File: config.mk
export PLATFORM = asap7
export DESIGN_NAME = hl_reset_sequencer
export DESIGN_NICKNAME = d
export VERILOG_FILES = /design/src/rtl/hl_pkg.sv /design/src/rtl/hl_lock_filter.sv /design/src/rtl/hl_reset_sequencer.sv
export SDC_FILE = /design/constraint.sdc
export NUM_CORES = 1
export LEC_CHECK = 0
export ABC_AREA = 0
export BUFFER_PORTS_ARGS = -buffer_cell BUFx4_ASAP7_75t_R
export CORE_ASPECT_RATIO = 1.4
export CORE_MARGIN = 0.75
export CORE_UTILIZATION = 49
export CORNER = BC
export CTS_CLUSTER_DIAMETER = 40
export DETAILED_ROUTE_END_ITERATION = 10
export PLACE_DENSITY = 0.77
export SYNTH_ARGS = -nofsm -noshare
export SYNTH_HDL_FRONTEND = slang
export SYNTH_SLANG_ARGS = --single-unit
export TNS_END_PERCENT = 50
File: constraint.sdc
# times in ps, capacitances in fF
create_clock -name rstclk -period 520 [get_ports rstclk]
set_clock_uncertainty 15 [all_clocks]
set_input_delay 26 -clock rstclk [delete_from_list [all_inputs] [get_ports rstclk]]
set_output_delay 26 -clock rstclk [all_outputs]
set_load 5 [all_outputs]
File: src/rtl/hl_pkg.sv
// Shared types and sizing helpers for the reset sequencer slice.
// State codes double as the LED/debug encoding on state_o.
package hl_pkg;

    typedef enum logic [2:0] {
        ST_RESET     = 3'd0,
        ST_WAIT_LOCK = 3'd1,
        ST_HOLD      = 3'd2,
        ST_RELEASE   = 3'd3,
        ST_RUN       = 3'd4
    } hl_state_t;

    function automatic int max3(input int a, input int b, input int c);
        int m;
        m = (a > b) ? a : b;
        return (m > c) ? m : c;
    endfunction

    function automatic int cnt_width(input int maxv);
        return (maxv < 1) ? 1 : $clog2(maxv + 1);
    endfunction

endpackage

File: src/rtl/hl_lock_filter.sv
// Debounces the combined PLL lock flag: stable only after
// LOCK_FILTER consecutive locked cycles.
module hl_lock_filter
    import hl_pkg::*;
#(
    parameter int LOCK_FILTER = 16
) (
    input  logic rstclk,
    input  logic rst,
    input  logic clear,
    input  logic lock_all,
    output logic stable
);

    localparam int W = cnt_width(LOCK_FILTER);
    localparam logic [W-1:0] LIMIT = W'(LOCK_FILTER);
    localparam logic [W-1:0] LAST  = W'(LOCK_FILTER - 1);

    logic [W-1:0] cnt;

    always_ff @(posedge rstclk) begin
        if (rst || clear || !lock_all) begin
            cnt <= '0;
        end else if (cnt != LIMIT) begin
            cnt <= cnt + 1'b1;
        end
    end

    // Asserted on the edge where the count reaches LOCK_FILTER.
    assign stable = lock_all && !clear && (cnt >= LAST);

endmodule

File: src/rtl/hl_reset_sequencer.sv
// Board reset sequencer: waits for stable PLL lock, holds all resets,
// then releases domains one by one, STAGGER cycles apart.
module hl_reset_sequencer
    import hl_pkg::*;
#(
    parameter int NDOM        = 4,
    parameter int NLOCK       = 2,
    parameter int LOCK_FILTER = 16,
    parameter int HOLD_CYCLES = 1024,
    parameter int STAGGER     = 256
) (
    input  logic             rstclk,
    input  logic             rst,
    input  logic [NLOCK-1:0] locked_i,
    input  logic             swrst_i,
    output logic [NDOM-1:0]  rst_o,
    output logic             running_o,
    output logic [7:0]       fault_cnt_o,
    output logic [2:0]       state_o
);

    localparam int CW =
        cnt_width(max3(LOCK_FILTER, HOLD_CYCLES, STAGGER));
    localparam logic [CW-1:0] HOLD_LAST = CW'(HOLD_CYCLES - 1);
    localparam logic [CW-1:0] STAG_LAST = CW'(STAGGER - 1);

    hl_state_t     state;
    logic [CW-1:0] cnt;
    logic          lock_all;
    logic          stable;
    logic          live;
    logic          sw_ok;

    assign lock_all = &locked_i;
    assign state_o  = state;

    always_comb begin
        live  = 1'b0;
        sw_ok = 1'b0;
        unique case (1'b1)
            (state == ST_HOLD): live = 1'b1;
            (state == ST_RELEASE),
            (state == ST_RUN): begin
                live  = 1'b1;
                sw_ok = 1'b1;
            end
            default: ;
        endcase
    end

    hl_lock_filter #(
        .LOCK_FILTER(LOCK_FILTER)
    ) u_filter (
        .rstclk  (rstclk),
        .rst     (rst),
        .clear   (live),
        .lock_all(lock_all),
        .stable  (stable)
    );

    // Priority: rst, then raw lock loss, then software reset.
    always_ff @(posedge rstclk) begin
        if (rst) begin
            state       <= ST_RESET;
            rst_o       <= '1;
            running_o   <= 1'b0;
            fault_cnt_o <= 8'd0;
            cnt         <= '0;
        end else if (live && !lock_all) begin
            state     <= ST_WAIT_LOCK;
            rst_o     <= '1;
            running_o <= 1'b0;
            cnt       <= '0;
            if (fault_cnt_o != 8'hff) begin
                fault_cnt_o <= fault_cnt_o + 8'd1;
            end
        end else if (sw_ok && swrst_i) begin
            state     <= ST_HOLD;
            rst_o     <= '1;
            running_o <= 1'b0;
            cnt       <= '0;
        end else begin
            unique case (state)
                ST_RESET: begin
                    state     <= ST_WAIT_LOCK;
                    rst_o     <= '1;
                    running_o <= 1'b0;
                    cnt       <= '0;
                end
                ST_WAIT_LOCK: begin
                    if (stable) begin
                        state <= ST_HOLD;
                        cnt   <= '0;
                    end
                end
                ST_HOLD: begin
                    if (cnt == HOLD_LAST) begin
                        state <= ST_RELEASE;
                        rst_o <= rst_o << 1;
                        cnt   <= '0;
                    end else begin
                        cnt <= cnt + 1'b1;
                    end
                end
                // rst_o shifts in zeros from bit 0, so the MSB clearing
                // marks the last domain released.
                ST_RELEASE: begin
                    if (!rst_o[NDOM-1]) begin
                        state     <= ST_RUN;
                        running_o <= 1'b1;
                    end else if (cnt == STAG_LAST) begin
                        rst_o <= rst_o << 1;
                        cnt   <= '0;
                    end else begin
                        cnt <= cnt + 1'b1;
                    end
                end
                ST_RUN: running_o <= 1'b1;
                default: begin
                    state     <= ST_RESET;
                    rst_o     <= '1;
                    running_o <= 1'b0;
                    cnt       <= '0;
                end
            endcase
        end
    end

endmodule

File: asap7_excerpts/config.mk
# From asap7/config.mk (excerpt)
# The design's config.mk overrides what is set with ?=.
export DONT_USE_CELLS          = *x1p*_ASAP7* *xp*_ASAP7*
export DONT_USE_CELLS          += SDF* ICG*
export IO_PLACER_H             ?= M4
export IO_PLACER_V             ?= M5
export PLACE_DENSITY ?= 0.60
export MIN_ROUTING_LAYER       ?= M2
export MIN_CLK_ROUTING_LAYER   ?= M4
export MAX_ROUTING_LAYER       ?= M7
File: asap7_excerpts/tech.lef
# From asap7/lef/asap7_tech_1x_201209.lef (excerpt)
LAYER M2
  TYPE ROUTING ;
  DIRECTION HORIZONTAL ;
  WIDTH 0.018 ;
  PITCH 0.045 0.036 ;
END M2
LAYER M3
  TYPE ROUTING ;
  DIRECTION VERTICAL ;
  PITCH 0.036 ;
  WIDTH 0.018 ;
END M3
LAYER M4
  TYPE ROUTING ;
  DIRECTION HORIZONTAL ;
  PITCH 0.048 ;
  WIDTH 0.024 ;
END M4
LAYER M5
  TYPE ROUTING ;
  DIRECTION VERTICAL ;
  PITCH 0.048 ;
  WIDTH 0.024 ;
END M5
LAYER M6
  TYPE ROUTING ;
  DIRECTION HORIZONTAL ;
  PITCH 0.064 ;
  WIDTH 0.032 ;
END M6
LAYER M7
  TYPE ROUTING ;
  DIRECTION VERTICAL ;
  PITCH 0.064 ;
  WIDTH 0.032 ;
  TYPE ROUTING ;
  DIRECTION VERTICAL ;
END M7
# From asap7/lef/asap7sc7p5t_28_R_1x_220121a.lef (excerpt)
SITE asap7sc7p5t
  CLASS CORE ;
  SIZE 0.054 BY 0.270 ;
END asap7sc7p5t
File: asap7_excerpts/setRC.tcl
# From asap7/setRC.tcl (excerpt)
# Resistance in kohm and capacitance in fF, per um of wire. Final timing uses extracted values instead.
set_layer_rc -layer M2 -resistance 4.62311E-02 -capacitance 1.84542E-01
set_layer_rc -layer M3 -resistance 3.63251E-02 -capacitance 1.53955E-01
set_layer_rc -layer M4 -resistance 2.03083E-02 -capacitance 1.89434E-01
set_layer_rc -layer M5 -resistance 1.93005E-02 -capacitance 1.71593E-01
set_layer_rc -layer M6 -resistance 1.18619E-02 -capacitance 1.76146E-01
set_layer_rc -layer M7 -resistance 1.25311E-02 -capacitance 1.47030E-01
set_wire_rc -signal -resistance 3.23151E-02 -capacitance 1.73323E-01
set_wire_rc -clock -resistance 5.13971E-02 -capacitance 1.44549E-01
File: asap7_excerpts/cells.lib
/* An excerpt, not the whole library; the values are those that the flow read. Cells: for some kinds
   of gate, the type with the most total area after synthesis of run 1. It also covers part of the
   worst setup path after layout of run 1. Some of that path's arcs have their delay table, in full.
   Units and nominal conditions, the same in each file, are given once. Other cells, attributes and
   tables are omitted. */
/* asap7/lib/NLDM/asap7sc7p5t_INVBUF_RVT_FF_nldm_220122.lib.gz */
library (asap7sc7p5t_INVBUF_RVT_FF_nldm_211120) {
  delay_model : table_lookup;
  capacitive_load_unit (1,ff);
  leakage_power_unit : "1pW";
  time_unit : "1ps";
  voltage_unit : "1V";
  input_threshold_pct_fall : 50;
  input_threshold_pct_rise : 50;
  nom_temperature : 0;
  nom_voltage : 0.77;
  output_threshold_pct_fall : 50;
  output_threshold_pct_rise : 50;
  slew_lower_threshold_pct_fall : 10;
  slew_lower_threshold_pct_rise : 10;
  slew_upper_threshold_pct_fall : 90;
  slew_upper_threshold_pct_rise : 90;
  operating_conditions (PVT_0P77V_0C) {
    process : 1;
    temperature : 0;
    voltage : 0.77;
  }
  lu_table_template (delay_template_7x7_x1) {
    variable_1 : input_net_transition;
    variable_2 : total_output_net_capacitance;
  }
  cell (INVx2_ASAP7_75t_R) {
    area : 0.05832;
    pin (Y) {
      direction : output;
      function : "!A";
      timing () {
        related_pin : "A";
        timing_sense : negative_unate;
        timing_type : combinational;
        cell_rise (delay_template_7x7_x1) {
          index_1 ("5, 10, 20, 40, 80, 160, 320");
          index_2 ("1.44, 2.88, 5.76, 11.52, 23.04, 46.08, 92.16");
          values ( \
            "4.89116, 6.83512, 10.7036, 18.2808, 33.4802, 63.7118, 124.294", \
            "6.27745, 8.52927, 12.3304, 19.9639, 35.1223, 65.3697, 125.889", \
            "8.25895, 11.2629, 15.8389, 23.4689, 38.5453, 68.7406, 129.233", \
            "10.978, 14.9511, 21.1601, 30.3434, 45.7047, 75.9444, 136.188", \
            "14.7425, 20.1642, 28.4331, 40.8575, 59.4439, 89.9515, 150.031", \
            "20.3441, 27.3995, 38.5863, 55.3843, 80.322, 117.479, 178.268", \
            "28.7247, 38.2065, 52.6754, 75.2637, 109.333, 159.068, 234.122" \
          );
        }
      }
    }
    pin (A) {
      direction : input;
      capacitance : 1.32045;
      rise_capacitance : 1.31949;
      fall_capacitance : 1.32045;
    }
  }
}
/* asap7/lib/NLDM/asap7sc7p5t_OA_RVT_FF_nldm_211120.lib.gz */
library (asap7sc7p5t_OA_RVT_FF_nldm_211120) {
  lu_table_template (delay_template_7x7_x1) {
    variable_1 : input_net_transition;
    variable_2 : total_output_net_capacitance;
  }
  cell (OA21x2_ASAP7_75t_R) {
    area : 0.10206;
    leakage_power () {
      value : 118.393;
    }
    pin (Y) {
      direction : output;
      function : "(A1 * B) + (A2 * B)";
    }
    pin (A1) {
      direction : input;
      capacitance : 0.618357;
      rise_capacitance : 0.61012;
      fall_capacitance : 0.618357;
    }
    pin (A2) {
      direction : input;
      capacitance : 0.64849;
      rise_capacitance : 0.64849;
      fall_capacitance : 0.648421;
    }
    pin (B) {
      direction : input;
      capacitance : 0.636321;
      rise_capacitance : 0.636321;
      fall_capacitance : 0.629252;
    }
  }
  cell (OA31x2_ASAP7_75t_R) {
    area : 0.2187;
    pin (Y) {
      direction : output;
      function : "(A1 * B1) + (A2 * B1) + (A3 * B1)";
      timing () {
        related_pin : "A1";
        timing_sense : positive_unate;
        timing_type : combinational;
        cell_rise (delay_template_7x7_x1) {
          index_1 ("5, 10, 20, 40, 80, 160, 320");
          index_2 ("1.44, 2.88, 5.76, 11.52, 23.04, 46.08, 92.16");
          values ( \
            "21.0511, 23.8419, 28.512, 36.7296, 52.238, 82.7789, 143.637", \
            "22.3755, 25.1763, 29.8385, 38.0545, 53.5683, 84.1128, 144.973", \
            "25.3348, 28.122, 32.7643, 41.0009, 56.5075, 87.0541, 147.914", \
            "30.8592, 33.5804, 38.0418, 46.3204, 61.8335, 92.373, 153.235", \
            "38.2093, 41.0814, 45.8251, 54.1132, 69.7657, 100.368, 161.205", \
            "48.9583, 52.0288, 56.8919, 65.2259, 80.7966, 111.488, 172.451", \
            "64.2234, 67.7271, 72.8456, 81.3841, 97.205, 127.558, 188.547" \
          );
        }
      }
    }
    pin (A1) {
      direction : input;
      capacitance : 0.976859;
      rise_capacitance : 0.958731;
      fall_capacitance : 0.976859;
    }
    pin (A2) {
      direction : input;
      capacitance : 0.981166;
      rise_capacitance : 0.965254;
      fall_capacitance : 0.981166;
    }
    pin (A3) {
      direction : input;
      capacitance : 1.15869;
      rise_capacitance : 1.15869;
      fall_capacitance : 1.1571;
    }
    pin (B1) {
      direction : input;
      capacitance : 0.556164;
      rise_capacitance : 0.556164;
      fall_capacitance : 0.54864;
    }
  }
}
/* asap7/lib/NLDM/asap7sc7p5t_SIMPLE_RVT_FF_nldm_211120.lib.gz */
library (asap7sc7p5t_SIMPLE_RVT_FF_nldm_250407) {
  cell (AND2x2_ASAP7_75t_R) {
    area : 0.08748;
    cell_leakage_power : 91.3895;
    leakage_power () {
      value : 91.3895;
    }
    pin (Y) {
      direction : output;
      function : "(A * B)";
    }
    pin (A) {
      direction : input;
      capacitance : 0.565527;
      rise_capacitance : 0.565527;
      fall_capacitance : 0.554236;
    }
    pin (B) {
      direction : input;
      capacitance : 0.577011;
      rise_capacitance : 0.576139;
      fall_capacitance : 0.577011;
    }
  }
}
/* asap7/lib/NLDM/asap7sc7p5t_SEQ_RVT_FF_nldm_220123.lib */
library (asap7sc7p5t_SEQ_RVT_FF_nldm_220123) {
  lu_table_template (delay_template_7x7) {
    variable_1 : input_net_transition;
    variable_2 : total_output_net_capacitance;
  }
  cell (DFFHQNx1_ASAP7_75t_R) {
    area : 0.2916;
    leakage_power () {
      value : 150.698;
    }
    pin (QN) {
      direction : output;
      function : "IQN";
      timing () {
        related_pin : "CLK";
        timing_sense : non_unate;
        timing_type : rising_edge;
        cell_fall (delay_template_7x7) {
          index_1 ("5, 10, 20, 40, 80, 160, 320");
          index_2 ("0.72, 1.44, 2.88, 5.76, 11.52, 23.04, 46.08");
          values ( \
            "32.221, 35.789, 41.5655, 50.4255, 65.2031, 92.4605, 145.878", \
            "33.746, 37.3171, 43.095, 51.954, 66.7169, 93.9906, 147.409", \
            "36.461, 40.0331, 45.8049, 54.6668, 69.46, 96.7046, 150.123", \
            "40.3932, 43.9543, 49.7248, 58.5865, 73.3693, 100.627, 154.045", \
            "45.564, 49.1282, 54.8955, 63.7651, 78.5317, 105.809, 159.231", \
            "52.3004, 55.8437, 61.6145, 70.4879, 85.2735, 112.537, 165.966", \
            "60.604, 64.1543, 69.9242, 78.7897, 93.5819, 120.861, 174.31" \
          );
        }
      }
    }
    pin (CLK) {
      direction : input;
      capacitance : 0.52201;
      rise_capacitance : 0.517449;
      fall_capacitance : 0.52201;
    }
    pin (D) {
      direction : input;
      capacitance : 0.62135;
      rise_capacitance : 0.62135;
      fall_capacitance : 0.619256;
    }
    ff (IQN,IQNN) {
      clocked_on : "CLK";
      next_state : "!D";
    }
  }
}
# [Yosys cells after proc, flatten, opt, wreduce, memory -nomap -nowiden]
# Cells that the tools add are included.
[word_totals] ff_bits=32 input_bits=5 out_inout_bits=16 wordCells=80
[op_classes] addsub=3 magnitude_cmp=1 n_eq_ne=21 muxes=19 n_bitwise=3 n_reduce_logical=24
[ops] op="2-to-1 mux 11 bit" n=4
[ops] op="one-hot mux 11 bit (4 select lines)" n=1
[ops] op="AND reduction 4 bit" n=4
[ops] op="one-hot mux 3 bit (5 select lines)" n=1
[ops] op="2-to-1 mux 4 bit" n=3
[ops] op="one-hot mux 4 bit (3 select lines)" n=1
[ops] op="adder 11 x 1 -> 11 bit (second input constant)" n=1
[ops] op="== test 11 x 10 -> 1 bit (second input constant)" n=1
[ops] op="== test 11 x 8 -> 1 bit (second input constant)" n=1
[ops] op="2-to-1 mux 3 bit" n=3
[ops] op="adder 8 x 1 -> 8 bit (second input constant)" n=1
[ops] op="inequality test 8 bit (second input constant)" n=1
[ops] op="AND reduction 2 bit" n=4
[ops] op="OR reduction 2 bit" n=4
[ops] op="== test 3 x 2 -> 1 bit (second input constant)" n=2
[ops] op="inequality test 2 x 1 -> 1 bit (second input constant)" n=3
[ops] op="inequality test 2 bit (second input constant)" n=3
[ops] op="inequality test 3 x 1 -> 1 bit (second input constant)" n=2
[ops] op="OR reduction 3 bit" n=2
[ops] op="adder 5 x 1 -> 5 bit (second input constant)" n=1
[ops] op="greater-or-equal comparator 5 x 4 -> 1 bit (second input constant)" n=1
[ops] op="inequality test 5 bit (second input constant)" n=1
[ops] op="logical AND 1 bit" n=4
[ops] op="2-to-1 mux 1 bit" n=4
[ops] op="14 further kinds" n=18

# [Logic depth before layout (Yosys ltp)]
# Gate-level depths: netlist of run 1.
[depth] depth_word=10 mapped_depth=8 mapped_depth_nobuf=6

# [By module]
# From an unflattened synthesis of run 1, not the netlist that was laid out.
[unflattened] hier_cells=212 area_unflattened_um2=26.361
[modules_own_cells] mod="hl_reset_sequencer" instances=1 cells_per_inst=189 area_per_inst_um2=23.080 seq_area_each_um2=7.873
[modules_own_cells] mod="hl_lock_filter" instances=1 cells_per_inst=23 area_per_inst_um2=3.280 seq_area_each_um2=1.458

# [Least setup slack after synthesis of run 1]
# Ideal clock, no wire load.
[synth_path] path_type="register to register" from="register cnt[2]" to="register state[1] (netlist: state_o[1])" setup_ps=9.2 t_arrival_ps=209.8 required_ps=495.8 path_slack_ps=286.0 stages_incl_launch_ff=8 path_buffers=1 synth_period_minus_slack_ps=234.0 cell_sequence="DFFHQNx1 > OR5x1 > BUFx3 > OR5x1 > AND2x2 > OR3x1 > AO21x1 > AO32x1"
[synth_via] elab_chain_len=3
[synth_rtl] item="start, declared" line="hl_reset_sequencer.sv:28" rtl="logic [CW-1:0] cnt;"
[synth_rtl] item="start signal, assigned" line="hl_reset_sequencer.sv:102" rtl="cnt <= cnt + 1'b1;"
[synth_rtl] item="start signal, assigned" line="hl_reset_sequencer.sv:115" rtl="cnt <= cnt + 1'b1;"
[synth_rtl] item="== test 11 x 10 -> 1 bit" line="hl_reset_sequencer.sv:97" rtl="if (cnt == HOLD_LAST) begin"
[synth_rtl] item="inequality test 3 x 1 -> 1 bit (no line)"
[synth_rtl] item="AND reduction 4 bit (no line)"
[synth_rtl] item="end signal, assigned" line="hl_reset_sequencer.sv:92" rtl="state <= ST_HOLD;"
[synth_rtl] item="end signal, assigned" line="hl_reset_sequencer.sv:98" rtl="state <= ST_RELEASE;"
[synth_rtl] item="end signal, assigned" line="hl_reset_sequencer.sv:109" rtl="state <= ST_RUN;"
[synth_rtl] item="end, declared" line="hl_reset_sequencer.sv:27" rtl="hl_state_t state;"
# No other way between the ends.
# A chain may end at the register's enable or synchronous reset.

# [Worst setup path in the final report of run 1]
[layout_path] from="register state[2] (netlist: state_o[2])" to="register cnt[8]"
[layout_via] elab_chain_len=8 word_cells_on_any_way=19 cone_classes="6 x eq/ne; 3 x mux; 1 x bitwise; 9 x reduce/logical"
[layout_rtl] item="start signal, assigned" line="hl_reset_sequencer.sv:64" rtl="state <= ST_RESET;"
[layout_rtl] item="start signal, assigned" line="hl_reset_sequencer.sv:70" rtl="state <= ST_WAIT_LOCK;"
[layout_rtl] item="start signal, assigned" line="hl_reset_sequencer.sv:78" rtl="state <= ST_HOLD;"
[layout_rtl] item="== test 3 x 2 -> 1 bit, or another cell as far along" line="hl_reset_sequencer.sv:41, hl_reset_sequencer.sv:83"
[layout_rtl] item="OR reduction 3 bit (no line)"
[layout_rtl] item="2-to-1 mux 1 bit" line="hl_reset_sequencer.sv:40" rtl="unique case (1'b1)"
[layout_rtl] item="logical NOT 1 bit" line="hl_lock_filter.sv:30" rtl="assign stable = lock_all && !clear && (cnt >= LAST);"
[layout_rtl] item="logical AND 1 bit (2 in series)" line="hl_lock_filter.sv:30"
[layout_rtl] item="inequality test 2 bit (no line)"
[layout_rtl] item="AND reduction 3 bit (no line)"
# Several ways; a longest one is shown, not always the timed one.

# [The excerpt's cells in the synthesized netlist of run 1]
[synth_cells_by_type] cell_type="DFFHQNx1" n=32 area_um2=9.331
[synth_cells_by_type] cell_type="AND2x2" n=15 area_um2=1.312
[synth_cells_by_type] cell_type="OA21x2" n=12 area_um2=1.225
[synth_cells_by_type] cell_type="OA31x2" n=1 area_um2=0.219
[synth_cells_by_type] cell_type="INVx2" n=2 area_um2=0.117
[synth_cells_by_type] cell_type="other types (28)" n=137 area_um2=12.976
[synth_cells_by_type] cell_type="total" n=199 area_um2=25.180

# [Slew, load and delay along the final worst setup path of run 1]
# With extracted wires. A load is pins plus wire; the timer also models wire resistance, so a delay can differ from the table's value at that load.
[layout_launch] path_type="register to register" launch_clock_arrival_ps=37.1
[layout_path_arcs] cell_type="DFFHQNx1" arc="CLK->QN" edge_in_out="rise->fall" input_wire_delay_ps=0.0 in_slew_ps=23.0 load_fF=8.00 cell_delay_ps=60.3
[layout_path_arcs] cell_type="INVx2" arc="A->Y" edge_in_out="fall->rise" input_wire_delay_ps=1.1 in_slew_ps=51.6 load_fF=2.05 cell_delay_ps=13.9
[layout_path_arcs] cell_type="AND3x1" arc="B->Y" edge_in_out="rise->rise" input_wire_delay_ps=0.1 in_slew_ps=17.1 load_fF=8.31 cell_delay_ps=40.4
[layout_path_arcs] cell_type="OA31x2" arc="A1->Y" edge_in_out="rise->rise" input_wire_delay_ps=1.0 in_slew_ps=55.5 load_fF=8.20 cell_delay_ps=44.1
[layout_path_arcs] cell_type="NOR2x1" arc="A->Y" edge_in_out="rise->fall" input_wire_delay_ps=1.3 in_slew_ps=31.4 load_fF=6.23 cell_delay_ps=28.2
[layout_path_arcs] cell_type="OA22x2" arc="A2->Y" edge_in_out="fall->fall" input_wire_delay_ps=0.4 in_slew_ps=39.2 load_fF=2.45 cell_delay_ps=28.5
[layout_path_arcs] cell_type="OAI21x1" arc="A2->Y" edge_in_out="fall->rise" input_wire_delay_ps=0.1 in_slew_ps=11.9 load_fF=0.70 cell_delay_ps=9.1
[layout_capture] t_arrival_ps=265.6 required_ps=531.5 path_slack_ps=265.9

==> out/summary.txt, run 1 <==
Root Driver -> BUFx2
Mapped Cells -> 199
Synth cell types -> 33
Slew headroom -> 80.43%
fill count -> 256
DR WL M3 -> 219 um
via/cell ratio -> 6.317
Power Density -> 10600 mW/mm2
drt first pass iters -> 4
Clock Latency Late Sink -> 37 ps
hold wc startpoint -> rst
Max Root-Sink Buffers -> 2
post-synthesis sequential area ratio -> 37.06%
Routed WL per cell -> 1.493 um
status -> finished clean
Worst EP arrival -> 266 ps
measured slew at the worst slew-check pin -> 62.63 ps
Synth Register Bits -> 32
fin crit share -> 48.87%
Fin. Hold Viols -> 0
Max Used Layer -> M5
CTS resizes -> 0
max_cap viols -> 0
post-CTS setup buffer count -> 0
# port buffers -> 20
YS warnings -> 1
number of CTS-inserted buffers -> 5
Routed M2 length -> 164 um
CTS tree -> built
Critical Path Start -> state_o[2]
initial core utilization -> 49.74%
placed wire-length estimate -> 318.5 um
grt ovf -> 0
GRT Total Usage -> 7.386%
Max Fanout on Critical Path -> 9
FMAX -> 3935 MHz
post-route ant nets -> 0
area of the multi-input gates -> 14.16 um2
synth-to-layout area growth -> 16.15%
M4 routed WL -> 29 um
global placement routability congestion -> 0.4980
detailed-route wire length -> 424 um
DRC Markers -> 0
Syn Area/Cell -> 0.1265 um2
global-route wire length before repair -> 713 um
Post-Syn Nets -> 204
leak pwr -> 18.36 nW
Tmin final -> 254.1 ps
Final setup viols -> 0
Min Hold Slack -> 1.045 ps
ant diodes -> 0
Final Max Tran Viols -> 0
Final Util -> 57.78%
Vias -> 1794
hold crit path type -> input port to register
full die area -> 75.44 um2
Max VDD drop -> 0.001736 V
CORE AREA -> 50.62 um2
CP Data Required Time -> 531 ps
crit path kind -> register to register
R2R Path Start -> state_o[2]
RSZ-0062 raised after global routing -> false
fin nets -> 226
Max H-tree Level -> 2
crit end category -> register
critical path launch point type -> register
chip height -> 9.981 um
row count -> 31
TNS Setup -> 0 ps
Reg area -> 9.331 um2
number of global-route vias before repair -> 1661
DR iter-0 viols -> 21
die width -> 7.558 um
share of cells above drive strength 1 -> 34.23%
IO Pins -> 21
largest net degree at the start of global routing -> 13
Sink Count -> 32
mapped cell area -> 25.18 um2
Reg clk slew, reported paths -> 23 ps
==> per-stage QoR <==
step / instances / worst slack [ps] / area [um2] / power [mW]
detailed placement: 275 / 269.5 / 28.50 / 0.2580
finish: 284 / 265.9 / 29.25 / 0.3100
global route: 284 / 257.3 / 29.25 / 0.3209
floorplan: 199 / 286.0 / 25.18 / 0.2385
CTS: 284 / 268.2 / 29.25 / 0.3114
global placement: 275 / 270.6 / 28.50 / 0.2579
==> final timing paths <==
kind | endpoint | cells after the start | slack (ps)
min | fault_cnt_o[7] | 3 | 1
min reg2reg | cnt[7] | 1 | 21
max | cnt[8] | 6 | 266
max reg2reg | cnt[8] | 6 | 266
==> sequential cells by signal, summed over array words and instances, names as in the netlist <==
name / flops
cnt: 11
fault_cnt_o: 8
rst_o: 4
running_o: 1
state_o: 3
u_filter.cnt: 5
==> synthesized netlist by cell type <==
master    number  area (um2)
AND2x2        15       1.312
AND3x1        15       1.312
AND4x1         2      0.2041
AND5x1         1      0.1166
AO21x1         8      0.6998
AO221x1        1      0.1458
AO22x1         2      0.2624
AO32x1         1      0.1166
AOI211x1       2      0.3499
AOI21x1        5      0.5832
AOI221x1       1      0.2041
AOI22x1        1      0.1458
BUFx2          4      0.2916
BUFx3          1     0.08748
BUFx6f         1      0.1458
DFFHQNx1      32       9.331
INVx1         24       1.050
INVx2          2      0.1166
NAND2x1        7      0.6124
NOR2x1        10      0.8748
NOR3x1         3      0.4811
OA211x2        5      0.5832
OA21x2        12       1.225
OA22x2         1      0.1458
OA31x2         1      0.2187
OAI21x1        6      0.6998
OAI22x1        1      0.1458
OR2x2          5      0.4374
OR3x1         14       1.225
OR4x1          5      0.5103
OR5x1          5      0.5832
XNOR2x2        2      0.3208
XOR2x2         4      0.6415
==> metal layers <==
layer  global-route usage (%)  up-vias
M1                          -      738
M2                      14.86      971
M3                      15.75       72
M4                      2.650       13
M5                      2.497        0
M6                          0        0
M7                          0        -
==> worst max-delay path, stage by stage, from the launching register on <==
cell	delay [ps]
DFFHQNx1	60
INVx2	14
AND3x1	40
OA31x2	44
NOR2x1	28
OA22x2	29
OAI21x1	9
==> power breakdown <==
part,switching (mW),internal [mW]
clock,0.0324,0.0232
combinational,0.0728,0.0646
sequential,0.0111,0.106
==> area by class of cell <==
type	instances	share of cell area [%]
multi-input cells	135	48.40
well taps	62	6.181
inverters	26	3.988
flip-flops and latches	32	31.90
clock buffers	7	2.044
clock inverters	1	0.2493
repair buffers	21	7.228
==> placed cells by master, fill, tap and decap left out, types with 3 or more instances in the layout <==
| cell type | Yosys | layout |
|---|---|---|
| OR3x1 | 14 | 14 |
| AND2x2 | 15 | 15 |
| OAI21x1 | 6 | 6 |
| OR5x1 | 5 | 5 |
| DFFHQNx1 | 32 | 32 |
| AOI21x1 | 5 | 5 |
| NAND2x1 | 7 | 7 |
| BUFx2 | 4 | 6 |
| BUFx4 | 0 | 20 |
| OA21x2 | 12 | 12 |
| XOR2x2 | 4 | 4 |
| AO21x1 | 8 | 8 |
| INVx1 | 24 | 24 |
| AND3x1 | 15 | 15 |
| OR4x1 | 5 | 5 |
| NOR3x1 | 3 | 3 |
| OR2x2 | 5 | 5 |
| NOR2x1 | 10 | 10 |
| OA211x2 | 5 | 5 |
==> logic make-up (layout without fill, tap and decap cells) <==
group | after synthesis | in the layout | synth area share, %
simple gates | 82 | 82 | 30.46
compound gates | 47 | 47 | 21.95
flops | 32 | 32 | 37.06
buf+inv | 32 | 55 | 6.717
xor+xnor | 6 | 6 | 3.822
==> timing repair <==
item	in CTS	in global routing
hold buffers	1	0
hold endpoints to repair	5	0
setup endpoints to repair	0	0
(Power assumes the default switching activity.)
==> run 2, diff against run 1 <==
--- a/config.mk
+++ b/config.mk
@@ -13,7 +13,7 @@
 export CORNER = BC
 export CTS_CLUSTER_DIAMETER = 40
 export DETAILED_ROUTE_END_ITERATION = 10
-export PLACE_DENSITY = 0.77
+export PLACE_DENSITY = 0.8
 export SYNTH_ARGS = -nofsm -noshare
 export SYNTH_HDL_FRONTEND = slang
 export SYNTH_SLANG_ARGS = --single-unit
==> constraint.sdc (replaced) <==
# times in ps, capacitances in fF
create_clock -name rstclk -period 230 [get_ports rstclk]
set_clock_uncertainty 15 [all_clocks]
set_input_delay 11.5 -clock rstclk [delete_from_list [all_inputs] [get_ports rstclk]]
set_output_delay 11.5 -clock rstclk [all_outputs]
set_load 5 [all_outputs]
==> run 2 against run 1 <==
Net effect: clock power increased to 2.5 times the previous value; critical endpoint unchanged; via count increased by 5.0%; power increased by 150%; highest routed layer unchanged; die area unchanged.
==> out/summary.txt, run 2 (synthesis gave the netlist of run 1 again) <==
CP Data Required Time -> 242 ps
Root Driver -> BUFx2
via/cell ratio -> 6.019
number of global-route vias before repair -> 1814
Vias -> 1884
WP buf/inv -> 1
Final Max Tran Viols -> 0
number of CTS-inserted buffers -> 5
sw frac -> 35.78%
top flop regs -> cnt x11, fault_cnt_o x8, u_filter.cnt x5
crit end category -> register
logic gate share of total power -> 47.6%
Slew headroom -> 87.34%
slowest CP cell -> DFFHQNx1
most common cell after layout, fill and taps aside -> DFFHQNx1
global placement routability congestion -> 0.5111
fin crit share -> 97.92%
drt first pass iters -> 2
Clock Latency Late Sink -> 39 ps
share of cells above drive strength 1 -> 42.63%
RSZ-0062 raised after global routing -> false
max_cap viols -> 0
full die area -> 75.44 um2
Worst path top cell family by delay -> simple AND/OR/NAND/NOR gates
GR M3 Demand/Resource -> 16.68%
detailed-route wire length -> 441 um
largest register by flop count -> cnt
Final Util -> 62.87%
global-route wire length before repair -> 735 um
Max Fanout on Critical Path -> 7
Max VDD drop -> 0.005380 V
die width -> 7.558 um
post-route ant nets -> 0
Clk network pwr share -> 18.4%
GRT Total Usage -> 7.661%
Max Root-Sink Buffers -> 2
chip height -> 9.981 um
leak pwr -> 21.71 nW
initial core utilization -> 49.74%
hold crit path type -> input port to register
grt ovf -> 0
FMAX -> 4440 MHz
CORE AREA -> 50.62 um2
row count -> 31
Max H-tree Level -> 2
grt peak-use layer -> M3
Psw -> 273.7 uW
measured slew at the worst slew-check pin -> 40.52 ps
CTS tree -> built
sequential share of power -> 34.0%
# port buffers -> 20
DR iter-0 viols -> 37
synth-to-layout area growth -> 26.40%
Tmin final -> 225.2 ps
Routed WL per cell -> 1.409 um
critical path launch point type -> register
Fin. Hold Viols -> 0
max reg flops -> 11
status -> finished clean
CP max stage delay -> 47 ps
placed wire-length estimate -> 346.9 um
fin nets -> 255
Reg clk slew, reported paths -> 25 ps
largest net degree at the start of global routing -> 12
IO Pins -> 21
crit path kind -> register to register
Power Density -> 24030 mW/mm2
ant diodes -> 0
commonest cells after routing, fill and taps aside -> DFFHQNx1 (31), BUFx3 (25), INVx1 (23), BUFx4 (20)
DRC Markers -> 0
CP Cell Sequence -> BUFx3 -> AND3x1 -> OA21x2 -> OR4x1 -> OR5x1 -> OAI21x1
M4 Use GR -> 2.540%
Final setup viols -> 0
post-CTS setup buffer count -> 0
Worst EP arrival -> 237 ps
Sink Count -> 32
Min Hold Slack -> 1.318 ps
grt M2 use -> 15.20%
Pint -> 491.1 uW
## run 2: path summary, 6_finish.rpt
kind                                  from        endpoint  slack (ps)  cells past startpoint
worst max-delay path            state_o[2]          cnt[8]           5                      6
worst min-delay path                   rst  fault_cnt_o[7]           1                      4
worst max register to register  state_o[2]          cnt[8]           5                      6
worst min register to register      cnt[7]          cnt[7]          21                      1
## run 2: per-layer routing
layer  wire, um  share of wire (%)
M2          164                 37
M3          233                 53
M4           31                7.0
M5           11                2.5
M6            0                  0
M7            0                  0
## run 2: layout make-up
cell class                 instances  area (um2)
tap                               62       1.808
inverter                          26       1.181
clock buffer                       7      0.6707
clock inverter                     1     0.07290
sequential                        32       9.346
multi-input combinational        135       14.16
timing repair buffer              50       4.593
fill                             253       18.79
## run 2: what timing repair did
action                                 4_1_cts  5_1_grt
endpoints found under the hold margin       13        0
hold buffers                                 5        0
setup endpoints to repair                    0        1
gates resized for setup                      0        1
## run 2: worst min-delay path, stage by stage
cell and delay (ps):
BUFx2 10, BUFx4 19, BUFx2 19, AOI21x1 7
## run 2: power groups by stage
stage,Combinational (mW),Sequential (mW),Clock [mW]
finish,0.364,0.260,0.141
global route,0.378,0.262,0.148
global placement,0.360,0.268,0
CTS,0.365,0.259,0.141
detailed placement,0.361,0.268,0
floorplan,0.277,0.263,0
## run 2: metrics by stage
step / std cells / setup TNS [ps] / worst slack (ps) / total power [mW] / area, um2
after global routing: 313 / 0 / 1.316 / 0.7884 / 31.83
after CTS: 313 / 0 / 4.922 / 0.7655 / 31.81
after detailed placement: 300 / 0 / 3.751 / 0.6297 / 30.71
final: 313 / 0 / 4.787 / 0.7648 / 31.83
after global placement: 300 / 0 / 5.436 / 0.6284 / 30.71
after floorplan: 199 / -8.134 / -2.780 / 0.5399 / 25.19
==> run 3, diff against run 2 <==
--- a/config.mk
+++ b/config.mk
@@ -16,5 +16,7 @@
 export PLACE_DENSITY = 0.8
 export SYNTH_ARGS = -nofsm -noshare
 export SYNTH_HDL_FRONTEND = slang
+export SYNTH_HIERARCHICAL = 1
+export SYNTH_MINIMUM_KEEP_SIZE = 0
 export SYNTH_SLANG_ARGS = --single-unit
 export TNS_END_PERCENT = 50
==> run 3 against run 2 <==
Net effect: the flow now finishes with violations (negative setup slack); setup slack worse by 14 ps; non-clock buffer count up 9; die area up 3.9%; utilization up 2.3 points.
==> out/summary.txt, run 3 <==
fin nets -> 275
Inst Count DP -> 318
leak pwr -> 24.11 nW
Pwr Total -> 443.8 uW
PnR worst setup slack -> -9.096 ps
commonest cells after routing, fill and taps aside -> BUFx3 (34), DFFHQNx1 (32), INVx1 (27), BUFx4 (20), NAND2x1 (16)
CTS tree -> built
die width -> 7.698 um
global-route wire length before repair -> 816 um
mapped cell area -> 26.36 um2
number of CTS-inserted buffers -> 5
full die area -> 78.34 um2
RSZ-0062 raised after global routing -> true
hold wc startpoint -> locked_i[0]
Post-Syn Nets -> 217
XOR/XNOR share of the synthesized area -> 4.867%
R2R Path Start -> state_o[1]
CP Data Required Time -> 245 ps
Tmin final -> 239.1 ps
status -> finished, violations left
via/cell ratio -> 6.111
Synth cell types -> 37
detailed-route wire length -> 474 um
global placement routability congestion -> 0.5102
Synth Register Bits -> 32
most frequent cell after synthesis -> DFFHQNx1
initial core utilization -> 51.16%
Fin. Hold Viols -> 0
ys async rst share -> 0%
drt first pass iters -> 3
placed wire-length estimate -> 371.4 um
DR iter-0 viols -> 11
synth-to-layout area growth -> 27.32%
# port buffers -> 20
design area -> 33.56 um2
Sink Count -> 32
DRC Markers -> 0
largest register by flop count -> cnt
fin crit share -> 104.0%
compound-cell area share of the yosys netlist -> 21.18%
Max Root-Sink Buffers -> 2
main combinational cell family by area after synthesis -> simple AND/OR/NAND/NOR gates
grt ovf -> 0
simple-gate area share of the yosys netlist -> 30.31%
TNS Setup -> -22.93 ps
Primary FF master, synth -> DFFHQNx1
Slew headroom -> 86.42%
IO Pins -> 21
fin cells -> 333
measured slew at the worst slew-check pin -> 43.44 ps
Area contributors post-synth -> DFFHQNx1 (35%), AOI21x1 (5.3%), NAND2x1 (5.3%), OR3x1 (5.0%), INVx1 (4.6%)
row count -> 31
Max H-tree Level -> 2
grt M2 use -> 16.11%
Routed WL per cell -> 1.423 um
Final Max Tran Viols -> 0
Clock Latency Late Sink -> 37 ps
grt peak-use layer -> M3
Post-synth top cells -> DFFHQNx1 (32), INVx1 (28), NAND2x1 (16)
Worst EP arrival -> 254 ps
Max Fanout on Critical Path -> 6
crit end category -> register
top flop regs -> cnt x11, fault_cnt_o x8, u_filter/cnt x5
hold crit path type -> input port to register
Crit path top cell by count -> NAND2x1
Reg clk slew, reported paths -> 23 ps
critical path launch point type -> register
pre-CTS setup slack -> -12.31 ps
violated checks -> negative setup slack
ant diodes -> 0
CP Cell Sequence -> INVx2 -> OR3x1 -> NAND2x1 -> AOI211x1 -> INVx1 -> NAND2x1 -> AOI21x1 -> OR4x2 -> XOR2x2 -> AND2x2
Critical Path Start -> state_o[1]
Power Density -> 13220 mW/mm2
Synth top area share -> 35.40%
Vias -> 2035
M4 Use GR -> 2.274%
CP max stage delay -> 43 ps
GRT Total Usage -> 8.203%
max reg flops -> 11
Mapped Cells -> 212
YS warnings -> 33
Min Hold Slack -> 0.5089 ps
crit path kind -> register to register
share of cells above drive strength 1 -> 40.96%
largest net degree at the start of global routing -> 14
Root Driver -> BUFx2
Max VDD drop -> 0.003045 V
number of global-route vias before repair -> 1950
largest area contributor in the netlist -> DFFHQNx1
Final setup viols -> 4
slowest CP cell -> DFFHQNx1
Final Util -> 65.14%
Syn Area/Cell -> 0.1243 um2
Adder-Cell Fraction of Synth Area -> 0%
post-synthesis sequential area ratio -> 35.40%
max_cap viols -> 0
chip height -> 10.18 um
GR M3 Demand/Resource -> 18.71%
most common cell after layout, fill and taps aside -> BUFx3
CORE AREA -> 51.53 um2
cell area after placement -> 32.34 um2
CTS resizes -> 0
post-route ant nets -> 0
FMAX -> 4182 MHz
## run 3: changes by cell type after synthesis, moves of 4 or more
cell,delta
AND2x2,-6
NOR2x1,-6
AND3x1,-5
INVx1,+4
AO21x1,+4
AOI21x1,+7
NAND2x1,+9
OR4x1,+5
## run 3: final cells by class
cell class,count,area (um2)
clock buffer,7,0.5978
inverter,31,1.443
timing repair buffer,59,5.453
clock inverter,1,0.07290
tap,62,1.808
sequential,32,9.331
fill,279,17.96
multi-input combinational,141,14.86
## run 3: path summary, 6_finish.rpt
kind / depth (start not counted) / to / slack, ps
setup reg to reg: 10 / cnt[5] / -9
hold / removal: 4 / state_o[1] / 0.5
setup / recovery: 10 / cnt[5] / -9
hold reg to reg: 1 / fault_cnt_o[7] / 24
## run 3: power breakdown
| part | leakage, nW | switching, mW | internal, mW | total [mW] |
|---|---|---|---|---|
| clock | 0.440 | 0.0745 | 0.0524 | 0.127 |
| combinational | 18.6 | 0.0558 | 0.0437 | 0.0995 |
| sequential | 5.11 | 0.00259 | 0.215 | 0.217 |
| total | 24.1 | 0.133 | 0.311 | 0.444 |
## run 3: repair_timing
action                     in CTS  in global routing
pin swaps                       2                  5
setup buffers                   3                  0
setup endpoints to repair       4                 10
hold buffers                    4                  0
hold endpoints to repair       10                  0
## run 3: kinds of logic (layout without fill, tap and decap cells)
| logic type | after synthesis | in the layout |
|---|---|---|
| AND/OR/NAND/NOR | 83 | 83 |
| buffers and inverters | 39 | 98 |
| AO/OA/AOI/OAI | 50 | 50 |
| flip-flops | 32 | 32 |
| XOR/XNOR | 8 | 8 |
## run 3: worst max-delay path: cells and delay by family (launching register included)
kind                   cells  cell delay (ps)
AND/OR/NAND/NOR            5               91
flip-flops                 1               43
AO/OA/AOI/OAI              2               31
XOR/XNOR                   1               27
buffers and inverters      2               24
## run 3: layer usage
metal	vias to the layer above	wire (um)
M7	-	0
M6	0	0
M5	0	10
M4	13	31
M3	86	264
M2	1092	168
M1	844	-
